===== src/rtl/mem_bus_decoder_pkg.sv =====
// rtl/mem_bus_decoder_pkg.sv - shared types for the core data port bus decoder
//
// Purpose: write-size encoding carried on the master and slave sides of the bus.
package mem_bus_decoder_pkg;

  typedef enum logic [1:0] {
    MEM_W_SIZE_BYTE = 2'd0,
    MEM_W_SIZE_HALF = 2'd1,
    MEM_W_SIZE_WORD = 2'd2
  } mem_w_size_e;

endpackage


===== src/rtl/mem_bus_decoder.sv =====
// rtl/mem_bus_decoder.sv - table-driven single-master to N-slave memory bus decoder
//
// Purpose: steers master requests to one of N_SLAVES slaves by the address region
// field, returns read data on the cycle after a read handshake, answers unmapped
// accesses with an error response, and breaks stalled accesses with a watchdog.
//
// Ports:
//   i_clk, i_rst                      clock, synchronous active-high reset
//   i_m_valid/i_m_w_en/i_m_addr/
//   i_m_w_data/i_m_w_size             master request
//   o_m_ready, o_m_r_data             master handshake and read data
//   o_s_valid[N_SLAVES]               per-slave request
//   o_s_w_en/o_s_addr/o_s_w_data/
//   o_s_w_size                        broadcast request fields (addr region bits zeroed)
//   i_s_ready[N_SLAVES], i_s_r_data   per-slave ready and packed read data
//   o_err                             pulse on an error transfer
//   o_err_sticky/o_err_addr/o_err_kind first captured error (kind 01 unmapped, 10 timeout)
//   i_err_clr                         clear captured error state
module mem_bus_decoder
  import mem_bus_decoder_pkg::*;
#(
  parameter int N_SLAVES       = 4,
  parameter int ADDR_WIDTH     = 32,
  parameter int DATA_WIDTH     = 32,
  parameter int DEC_MSB        = 31,
  parameter int DEC_LSB        = 28,
  parameter logic [DEC_MSB-DEC_LSB:0] SLAVE_REGION [N_SLAVES] = '{4'h1, 4'h8, 4'h9, 4'hA},
  parameter int TIMEOUT_CYCLES = 256,
  parameter logic [DATA_WIDTH-1:0] ERR_RDATA = 32'hDEADBEEF
) (
  input  logic                           i_clk,
  input  logic                           i_rst,
  input  logic                           i_m_valid,
  input  logic                           i_m_w_en,
  input  logic [ADDR_WIDTH-1:0]          i_m_addr,
  input  logic [DATA_WIDTH-1:0]          i_m_w_data,
  input  mem_w_size_e                    i_m_w_size,
  output logic                           o_m_ready,
  output logic [DATA_WIDTH-1:0]          o_m_r_data,
  output logic [N_SLAVES-1:0]            o_s_valid,
  output logic                           o_s_w_en,
  output logic [ADDR_WIDTH-1:0]          o_s_addr,
  output logic [DATA_WIDTH-1:0]          o_s_w_data,
  output mem_w_size_e                    o_s_w_size,
  input  logic [N_SLAVES-1:0]            i_s_ready,
  input  logic [N_SLAVES*DATA_WIDTH-1:0] i_s_r_data,
  output logic                           o_err,
  output logic                           o_err_sticky,
  output logic [ADDR_WIDTH-1:0]          o_err_addr,
  output logic [1:0]                     o_err_kind,
  input  logic                           i_err_clr
);

  localparam int RW = DEC_MSB - DEC_LSB + 1;
  localparam int SW = (N_SLAVES > 1) ? $clog2(N_SLAVES) : 1;
  localparam int CW = $clog2(TIMEOUT_CYCLES);
  localparam logic [CW-1:0] CNT_MAX = CW'(TIMEOUT_CYCLES - 1);

  localparam logic [1:0] KIND_UNMAPPED = 2'b01;
  localparam logic [1:0] KIND_TIMEOUT  = 2'b10;

  logic [RW-1:0] region;
  logic          any_hit;
  logic [SW-1:0] sel;
  logic [CW-1:0] stall_cnt;
  logic          timeout_fire;
  logic          handshake;
  logic          err_now;
  logic [1:0]    err_kind_now;
  logic          r_rd_pend;
  logic [SW-1:0] r_sel;
  logic          r_sel_err;

  assign region = i_m_addr[DEC_MSB:DEC_LSB];

  // Scan from the top down so the lowest matching index is the one left in sel.
  always_comb begin
    any_hit = 1'b0;
    sel     = '0;
    for (int i = N_SLAVES - 1; i >= 0; i--) begin
      if (region == SLAVE_REGION[i]) begin
        any_hit = 1'b1;
        sel     = SW'(i);
      end
    end
  end

  assign timeout_fire = i_m_valid && (stall_cnt == CNT_MAX);

  // Unmapped accesses complete immediately; a fired watchdog forces completion.
  assign o_m_ready    = any_hit ? (i_s_ready[sel] | timeout_fire) : 1'b1;
  assign handshake    = i_m_valid & o_m_ready;
  assign err_now      = i_m_valid & (~any_hit | timeout_fire);
  assign err_kind_now = any_hit ? KIND_TIMEOUT : KIND_UNMAPPED;
  assign o_err        = err_now;

  always_comb begin
    o_s_valid = '0;
    if (i_m_valid && any_hit && !timeout_fire) begin
      o_s_valid[sel] = 1'b1;
    end
  end

  assign o_s_w_en   = i_m_w_en;
  assign o_s_addr   = {{(ADDR_WIDTH - DEC_LSB){1'b0}}, i_m_addr[DEC_LSB-1:0]};
  assign o_s_w_data = i_m_w_data;
  assign o_s_w_size = i_m_w_size;

  always_ff @(posedge i_clk) begin
    if (i_rst) begin
      stall_cnt <= '0;
    end else if (!i_m_valid || handshake) begin
      stall_cnt <= '0;
    end else if (stall_cnt != CNT_MAX) begin
      stall_cnt <= stall_cnt + 1'b1;
    end
  end

  // Steering state moves only on a read handshake, so a new request in the
  // data-return cycle cannot disturb the data being returned.
  always_ff @(posedge i_clk) begin
    if (i_rst) begin
      r_rd_pend <= 1'b0;
      r_sel     <= '0;
      r_sel_err <= 1'b0;
    end else begin
      r_rd_pend <= handshake & ~i_m_w_en;
      if (handshake && !i_m_w_en) begin
        r_sel     <= sel;
        r_sel_err <= ~any_hit | timeout_fire;
      end
    end
  end

  always_comb begin
    o_m_r_data = '0;
    if (r_rd_pend) begin
      o_m_r_data = r_sel_err ? ERR_RDATA
                             : i_s_r_data[int'(r_sel)*DATA_WIDTH +: DATA_WIDTH];
    end
  end

  // A clear in the same cycle as a new error re-arms capture for that error.
  always_ff @(posedge i_clk) begin
    if (i_rst) begin
      o_err_sticky <= 1'b0;
      o_err_addr   <= '0;
      o_err_kind   <= 2'b00;
    end else if (err_now && (!o_err_sticky || i_err_clr)) begin
      o_err_sticky <= 1'b1;
      o_err_addr   <= i_m_addr;
      o_err_kind   <= err_kind_now;
    end else if (i_err_clr) begin
      o_err_sticky <= 1'b0;
      o_err_addr   <= '0;
      o_err_kind   <= 2'b00;
    end
  end

endmodule


===== config.mk =====
export PLATFORM = asap7
export DESIGN_NAME = mem_bus_decoder
export DESIGN_NICKNAME = d
export VERILOG_FILES = /design/src/rtl/mem_bus_decoder_pkg.sv /design/src/rtl/mem_bus_decoder.sv
export SDC_FILE = /design/constraint.sdc
export NUM_CORES = 1
export LEC_CHECK = 0
export ABC_AREA = 1
export BUFFER_PORTS_ARGS = -buffer_cell BUFx4_ASAP7_75t_R
export CORE_ASPECT_RATIO = 1.25
export CORE_UTILIZATION = 48
export CORNER = TC
export CTS_CLUSTER_SIZE = 8
export DETAILED_ROUTE_END_ITERATION = 12
export PLACE_DENSITY_LB_ADDON = 0.12
export SLEW_MARGIN = 20
export SYNTH_ARGS = -nofsm -noshare
export SYNTH_HDL_FRONTEND = slang
export SYNTH_SLANG_ARGS = --single-unit

===== constraint.sdc =====
# times in ps, capacitances in fF
create_clock -name i_clk -period 830 [get_ports i_clk]
set_clock_uncertainty 15 [all_clocks]
set_input_delay 124.5 -clock i_clk [delete_from_list [all_inputs] [get_ports i_clk]]
set_output_delay 124.5 -clock i_clk [all_outputs]
set_load 2 [all_outputs]

==> flow_summary.ini, run 1 <==
[finish]
num_antenna_cells = 0
syn2layout_area_growth_pct = 38.4
layout_commonest_cell = BUFx4
drive_above_1_share = 0.569
fin_nets = 960
nFillCells = 716
stdcell_count = 850
mostFrequentLayoutCells = BUFx4, OA21x2, AOI21x1

[power]
p_per_area_mw_per_mm2 = 2470
ir_drop_uv = 1220
power.leakage_nw = 88.3

[sta]
rsz0062_at_grt = false
layout_worst_path_cycle_share = 0.729
hold_viol = 0
setup_viol = 0
worstMarginPinSlew_ps = 192
finalSetupTns_ps = 0
period_needed_ps = 605
drv_slew = 0
slew_headroom = 0.400
timing.fmax_mhz = 1650

[critical_path]
cp.arrival_ps = 466
startpoint_type = flip-flop
crit_family = buffers and inverters
max_stage_delay_ps = 110
timing.critical_path.buf_inv = 4
timing.critical_path.mode_cell = BUFx3
crit_fanout = 65
crit_type = flip-flop to output pin
path_cells = BUFx3 -> INVx2 -> BUFx3 -> OAI21x1 -> AOI21x1 -> BUFx4
cp.required_ps = 691
cp_slowest_cell = INVx2
cp-end-kind = output pin

[floorplan]
die_x_um = 12.2
fp.dieArea_sq_um = 180
initial_core_util = 0.497
io_pins = 343
core_region_area_sq_um = 126
num_rows = 46
die_y_um = 14.8

[grt]
track_usage = 0.111
grt_overflow = 0
grt_max_degree = 66
grt_pass1_wl_um = 2610
first_global_vias = 5467

[routing]
routedWlPerCell_um = 1.98
drcViolationCount = 0
dr.pass1.iters = 4
num_vias = 5496
drt-vias-per-instance = 6.47
ant_nets = 0
wl_um = 1680
drtIter0Drc = 67

[clock_network]
clock-sinks = 47
cts_tree = done
cts_buffers = 5
clockRootBuffer = BUFx4
clk_path_buf_depth = 2
post_cts_resize_count = 0
h-tree-depth = 2
clock_latency_ps = 58
clk_pin_slew_ps = 27
hold_buffers = 0
cts_setup_buffers = 0

[synthesis]
synth_area_sq_um = 62.6
seq_area_frac_synth = 0.219
ys_ff_latch = 47
synth.area.top_cells = DFFHQNx1, OA21x2, AOI21x1, BUFx2, NAND2x1
synth-warning-count = 1
ys_types = 24
synth_area_leader_cell = DFFHQNx1
yosysTopAreaCellShare = 0.219
synthCells = 574
synth_area_per_cell_sq_um = 0.109

[placed_design]
detailedPlacementHpwl_um = 1380
port_buffers = 270
gp_congestion = 0.597
dp_cells = 840

[run]
max_cap_viol_count = 0

[outcome]
status = finished, final reports clean

[min_path]
hold_path.class = flip-flop to flip-flop
metrics by stage:
step,utilization,power (mW),hold slack (ps),setup WS [ps],instance area (sq um)
final,0.687,0.214,45.9,225,86.7
after floorplan,-,0.137,43.7,429,62.7
after global placement,0.675,0.165,45.6,314,85.2
after CTS,0.685,0.215,46.2,238,86.4
after global routing,0.687,0.220,48.4,217,86.7
after detailed placement,0.675,0.166,45.7,306,85.2
cells in the mapped netlist:
master	count
NAND2x1	69
OAI21x1	28
AOI21x1	76
BUFx2	98
BUFx6f	4
XNOR2x2	2
AND2x2	6
NOR3x1	2
AO21x1	2
DFFHQNx1	47
NOR2x1	40
NOR2x2	1
NAND3x1	2
NAND2x2	10
INVx2	1
INVx3	2
INVx1	52
AND3x1	5
TIELOx1	1
BUFx12f	2
OR2x2	4
AOI211x1	2
OA21x2	117
BUFx4f	1
power by group:
group          internal, mW  switching, mW
Clock                0.0291         0.0223
Sequential           0.0704       0.000968
Combinational        0.0494         0.0420
Total                 0.149         0.0652
logic make-up after synthesis:
kind of cell | share of synthesized area
other | 0.000699
XOR/XNOR | 0.00512
AO/OA/AOI/OAI | 0.393
buffers and inverters | 0.173
flip-flops | 0.219
AND/OR/NAND/NOR | 0.209
worst register-to-register path: stages (launching register included):
cell,delay (ps)
DFFHQNx1,66
NOR2x1,24
AND2x2,33
NAND2x2,22
AOI21x1,24
AOI21x1,84
BUFx3,77
NAND2x1,23
AOI21x1,15
sequential cells by signal, summed over array words and instances (netlist names):
signal        cells
o_err_addr       32
stall_cnt         8
o_err_kind        2
r_sel             2
o_err_sticky      1
r_rd_pend         1
r_sel_err         1
worst paths after layout:
| path | start | end | slack (ps) | cells past startpoint |
|---|---|---|---|---|
| min reg2reg | stall_cnt[7] | stall_cnt[7] | 46 | 1 |
| max reg2reg | stall_cnt[0] | o_err_addr[17] | 434 | 8 |
| max | r_sel[0] | o_m_r_data[20] | 225 | 6 |
| min | stall_cnt[7] | stall_cnt[7] | 46 | 1 |
metal layers:
metal  routed length (um)  GRT usage  vias to the layer above  share of wire
M1                      -          -                     2158              -
M2                    567      0.235                     2716           0.34
M3                    720      0.207                      425           0.43
M4                    254     0.0570                      161           0.15
M5                    130     0.0411                       34          0.077
M6                     12     0.0104                        2         0.0071
M7                      0          0                        -              0
area by class of cell:
| type | count | area (sq um) | area share |
|---|---|---|---|
| Clock buffer | 8 | 1.22 | 0.0141 |
| Tie cell | 4 | 0.175 | 0.00202 |
| Tap cell | 92 | 2.68 | 0.0310 |
| Inverter | 55 | 2.49 | 0.0288 |
| Sequential cell | 47 | 13.7 | 0.158 |
| Timing Repair Buffer | 278 | 28.4 | 0.327 |
| Multi-Input combinational cell | 366 | 38.0 | 0.439 |
Note: power is estimated with default switching activity, not from simulation.
==> inputs of run 2 (changes only) <==
--- a/config.mk
+++ b/config.mk
@@ -8,7 +8,7 @@
 export ABC_AREA = 1
 export BUFFER_PORTS_ARGS = -buffer_cell BUFx4_ASAP7_75t_R
 export CORE_ASPECT_RATIO = 1.25
-export CORE_UTILIZATION = 48
+export CORE_UTILIZATION = 44
 export CORNER = TC
 export CTS_CLUSTER_SIZE = 8
 export DETAILED_ROUTE_END_ITERATION = 12
==> constraint.sdc (replaced) <==
# times in ps, capacitances in fF
create_clock -name i_clk -period 617 [get_ports i_clk]
set_clock_uncertainty 15 [all_clocks]
set_input_delay 92.55 -clock i_clk [delete_from_list [all_inputs] [get_ports i_clk]]
set_output_delay 92.55 -clock i_clk [all_outputs]
set_load 2 [all_outputs]
==> run 2 against run 1 <==
Effect of this change: via count is 0.51% lower; non-clock buffer count stayed put; sequential share of layout area about the same; sequential power grew 35%; power increased by 27%; wire length rose by 0.95%; global-route usage is 0.76 points lower; clock power barely moved; combinational power increased by 36%; setup slack got worse by 50 ps; critical path depth is the same; critical path type unchanged.
==> flow_summary.ini, run 2 (synthesis gave the netlist of run 1 again) <==
[critical_path]
crit_type = flip-flop to output pin
reg2reg_from = stall_cnt[0]
cp.required_ps = 509
cp_slowest_cell = INVx1
r2r_cells = 8
crit_fanout = 26
path_cells = INVx1 -> OA21x2 -> OA21x2 -> NOR2x1 -> AOI21x1 -> BUFx4
timing.critical_path.mode_cell = OA21x2
r2r-end = o_err_addr[18]
regToRegSetupSlack_ps = 244
startpoint_type = flip-flop
crit_family = buffers and inverters
timing.critical_path.buf_inv = 2
max_stage_delay_ps = 88
cp-end-kind = output pin
cp.arrival_ps = 334

[min_path]
hold_path.class = flip-flop to flip-flop
hp-start = stall_cnt[7]
whs_path_depth = 1
min_to = stall_cnt[7]

[clock_network]
post_cts_resize_count = 0
clock-sinks = 47
cts_buffers = 5
hold_buffers = 0
cts_tree = done
clk_path_buf_depth = 2
clockRootBuffer = BUFx4
clk_pin_slew_ps = 25
h-tree-depth = 2
cts_setup_buffers = 0
clock_latency_ps = 57

[grt]
grt_overflow = 0
grt_max_degree = 65
grt_pass1_wl_um = 2650
track_usage = 0.104
first_global_vias = 5358

[finish]
layout_commonest_cell = BUFx4
drive_above_1_share = 0.568
mostFrequentLayoutCells = BUFx4, OA21x2, AOI21x1
multi_input_area_sq_um = 38.0
nFillCells = 758
fin_nets = 960
largest_register_ffs = 32
ff_latch_area_sq_um = 13.7
num_antenna_cells = 0
regMostFlops = o_err_addr
syn2layout_area_growth_pct = 38.6
reg_top3 = o_err_addr (32), stall_cnt (8)

[routing]
drtIter0Drc = 54
drt-vias-per-instance = 6.40
drcViolationCount = 0
ant_nets = 0
wl_um = 1700
dr.pass1.iters = 2
num_vias = 5468
routedWlPerCell_um = 1.99

[outcome]
status = finished, final reports clean

[sta]
fin_ws_ps = 175
worstMarginPinSlew_ps = 198
layout_worst_path_cycle_share = 0.716
hold_viol = 0
slew_headroom = 0.380
timing.fmax_mhz = 2260
finalSetupTns_ps = 0
setup_viol = 0
rsz0062_at_grt = false
drv_slew = 0
period_needed_ps = 442

[floorplan]
core_region_area_sq_um = 141
die_y_um = 15.3
initial_core_util = 0.445
io_pins = 343
die_x_um = 12.7
fp.dieArea_sq_um = 194
num_rows = 49

[power]
ir_drop_uv = 1180
p_per_area_mw_per_mm2 = 3130
power_mw = 0.272
power.leakage_nw = 88.4

[placed_design]
dp_slack_ps = 202
detailedPlacementHpwl_um = 1390
gp_congestion = 0.565
port_buffers = 270

[run]
max_cap_viol_count = 0
==> run 2: cell count changes in the layout (fill, tap and decap cells not counted), sizes merged <==
cell,previous run,this run
INV,55,56
BUF,286,284
==> run 2: area by class of cell <==
class	instances	area share
clock buffers	6	0.00823
clock inverters	1	0.00118
inverters	55	0.0287
multi-input cells	366	0.438
flip-flops and latches	47	0.158
well taps	98	0.0329
tie cells	4	0.00202
repair buffers	278	0.331
==> run 2: worst reg2reg max path, delay by kind of cell, from the launching register on <==
| kind | cells | stage delay (ps) |
|---|---|---|
| AO/OA/AOI/OAI | 3 | 118 |
| buffers and inverters | 1 | 60 |
| flip-flops | 1 | 65 |
| AND/OR/NAND/NOR | 4 | 102 |
==> run 2: where the power goes <==
part	total (mW)	switching (mW)	internal, mW
sequential	0.0961	0.00135	0.0947
clock	0.0513	0.0287	0.0226
combinational	0.124	0.0567	0.0676
total	0.272	0.0868	0.185
==> run 2: metal layers <==
metal / wire [um] / GRT usage
M7: 0 / 0
M2: 610 / 0.219
M5: 129 / 0.0390
M6: 8 / 0.00621
M3: 733 / 0.195
M4: 218 / 0.0510
==> run 2: worst max-delay path by stage <==
stage | startpoint | end | depth (start not counted)
after floorplan | i_m_addr[30] | o_m_ready | 6
after global placement | i_m_addr[29] | o_err_addr[27] | 9
after detailed placement | i_m_addr[29] | o_err_addr[13] | 9
after CTS | r_sel[1] | o_m_r_data[8] | 6
after global routing | r_sel[1] | o_m_r_data[14] | 6
final | r_sel[1] | o_m_r_data[15] | 6
==> run 2: stage by stage <==
stage	hold WS, ps	util	area [sq um]	cells
3_5_place_dp	45.7	0.611	85.9	848
3_3_place_gp	46.0	0.607	85.4	846
2_1_floorplan	43.7	-	62.7	577
4_1_cts	45.8	0.616	86.8	855
6_report	45.6	0.616	86.8	855
5_1_grt	45.9	0.616	86.8	855
==> inputs of run 3 (changes only) <==
==> constraint.sdc (replaced) <==
# times in ps, capacitances in fF
create_clock -name i_clk -period 460 [get_ports i_clk]
set_clock_uncertainty 15 [all_clocks]
set_input_delay 69 -clock i_clk [delete_from_list [all_inputs] [get_ports i_clk]]
set_output_delay 69 -clock i_clk [all_outputs]
set_load 2 [all_outputs]
==> run 3 against run 2 <==
Effect of this change: final area decreased by 0.20%; cell count increased by 0.23%; worst hold slack got worse by 22 ps; register-to-register slack got worse by 100 ps; core utilization decreased by 0.12 points; critical path depth unchanged; combinational power increased by 33%; via count increased by 0.53%; sequential cell count unchanged; first-iteration DRC count increased by 61%; global-route usage decreased by 0.13 points.
==> flow_summary.ini, run 3 (synthesis gave the netlist of run 1 again) <==
[floorplan]
fp.dieArea_sq_um = 194
io_pins = 343
num_rows = 49
die_y_um = 15.3
core_region_area_sq_um = 141
die_x_um = 12.7
initial_core_util = 0.445

[finish]
regMostFlops = o_err_addr
largest_register_ffs = 32
fin_nets = 961
reg_top3 = o_err_addr (32), stall_cnt (8)
stdcell_count = 857
mostFrequentLayoutCells = BUFx4, OA21x2, AOI21x1
num_antenna_cells = 0
syn2layout_area_growth_pct = 38.3
nFillCells = 798
layout_commonest_cell = BUFx4
drive_above_1_share = 0.569
utilization = 0.615

[clock_network]
cts_setup_buffers = 0
clk_pin_slew_ps = 29
post_cts_resize_count = 0
cts_buffers = 5
clockRootBuffer = BUFx4
clock_latency_ps = 58
hold_buffers = 0
h-tree-depth = 2
clk_path_buf_depth = 2
cts_tree = done
clock-sinks = 47

[routing]
drcViolationCount = 0
routedWlPerCell_um = 1.97
wl_um = 1690
drt-vias-per-instance = 6.41
ant_nets = 0
dr.pass1.iters = 2
num_vias = 5497
drtIter0Drc = 87

[placed_design]
gp_congestion = 0.547
port_buffers = 270
dp_cells = 849
dp_slack_ps = 96.9
detailedPlacementHpwl_um = 1390

[critical_path]
startpoint_type = flip-flop
cp.arrival_ps = 338
r2r_cells = 8
crit_fanout = 64
cp-end-kind = output pin
cp.required_ps = 376
crit_type = flip-flop to output pin

[grt]
grt_pass1_wl_um = 2620
first_global_vias = 5357
grt_max_degree = 65
track_usage = 0.102
grt_overflow = 0

[sta]
setup_viol = 0
hold_viol = 0
worstMarginPinSlew_ps = 158
period_needed_ps = 422
drv_slew = 0
finalSetupTns_ps = 0
layout_worst_path_cycle_share = 0.916
slew_headroom = 0.507
rsz0062_at_grt = false
fin_ws_ps = 38.5
timing.fmax_mhz = 2370

[run]
max_cap_viol_count = 0

[min_path]
whs_path_depth = 3
hold_path.class = input port to flip-flop

[power]
ir_drop_uv = 1780
p_per_area_mw_per_mm2 = 4180
power.leakage_nw = 87.8

[outcome]
status = finished, final reports clean
==> run 3: changes by cell type in the layout (fill, tap and decap cells not counted), sizes merged <==
cell,previous run,this run
BUF,284,285
INV,56,57
==> run 3: final cells by class <==
type	count	area, sq um	share of cell area
Inverter	55	2.49	0.0288
Sequential cell	47	13.7	0.158
Timing Repair Buffer	279	28.5	0.329
Clock inverter	2	0.190	0.00219
Tie cell	4	0.175	0.00202
Tap cell	98	2.86	0.0330
Multi-Input combinational cell	366	38.0	0.439
Clock buffer	6	0.627	0.00724
==> run 3: critical path, stage by stage, from the launching register on <==
cell and delay (ps):
DFFHQNx2 63, BUFx3 70, OA21x2 47, OA21x2 23
NOR2x1 12, AOI21x1 12, BUFx4 31
==> run 3: through the flow <==
| step | area (sq um) | power (mW) | hold slack [ps] |
|---|---|---|---|
| floorplan | 62.7 | 0.247 | 43.7 |
| global placement | 85.8 | 0.299 | 46.9 |
| detailed placement | 85.8 | 0.300 | 48.0 |
| CTS | 86.6 | 0.365 | 23.3 |
| global route | 86.6 | 0.374 | 21.0 |
| finish | 86.6 | 0.362 | 23.9 |
==> run 3: layer usage <==
metal	vias up	track usage	routed length [um]
M2	2750	0.216	599
M1	2160	-	-
M3	394	0.191	729
M5	26	0.0409	135
M4	167	0.0502	217
M7	-	0	0
M6	0	0.00621	8
==> run 3: path summary, 6_finish.rpt <==
| path | end | startpoint | slack [ps] |
|---|---|---|---|
| max | o_m_r_data[11] | r_sel[0] | 38 |
| min | o_err_addr[17] | i_m_addr[17] | 24 |
| max reg2reg | o_err_addr[27] | stall_cnt[0] | 141 |
| min reg2reg | stall_cnt[7] | stall_cnt[7] | 47 |
==> run 3: where the power goes <==
part	internal, mW	switching (mW)	total [mW]	leakage, nW
combinational	0.0896	0.0758	0.165	76.4
sequential	0.127	0.00190	0.129	10.5
clock	0.0262	0.0413	0.0676	0.964
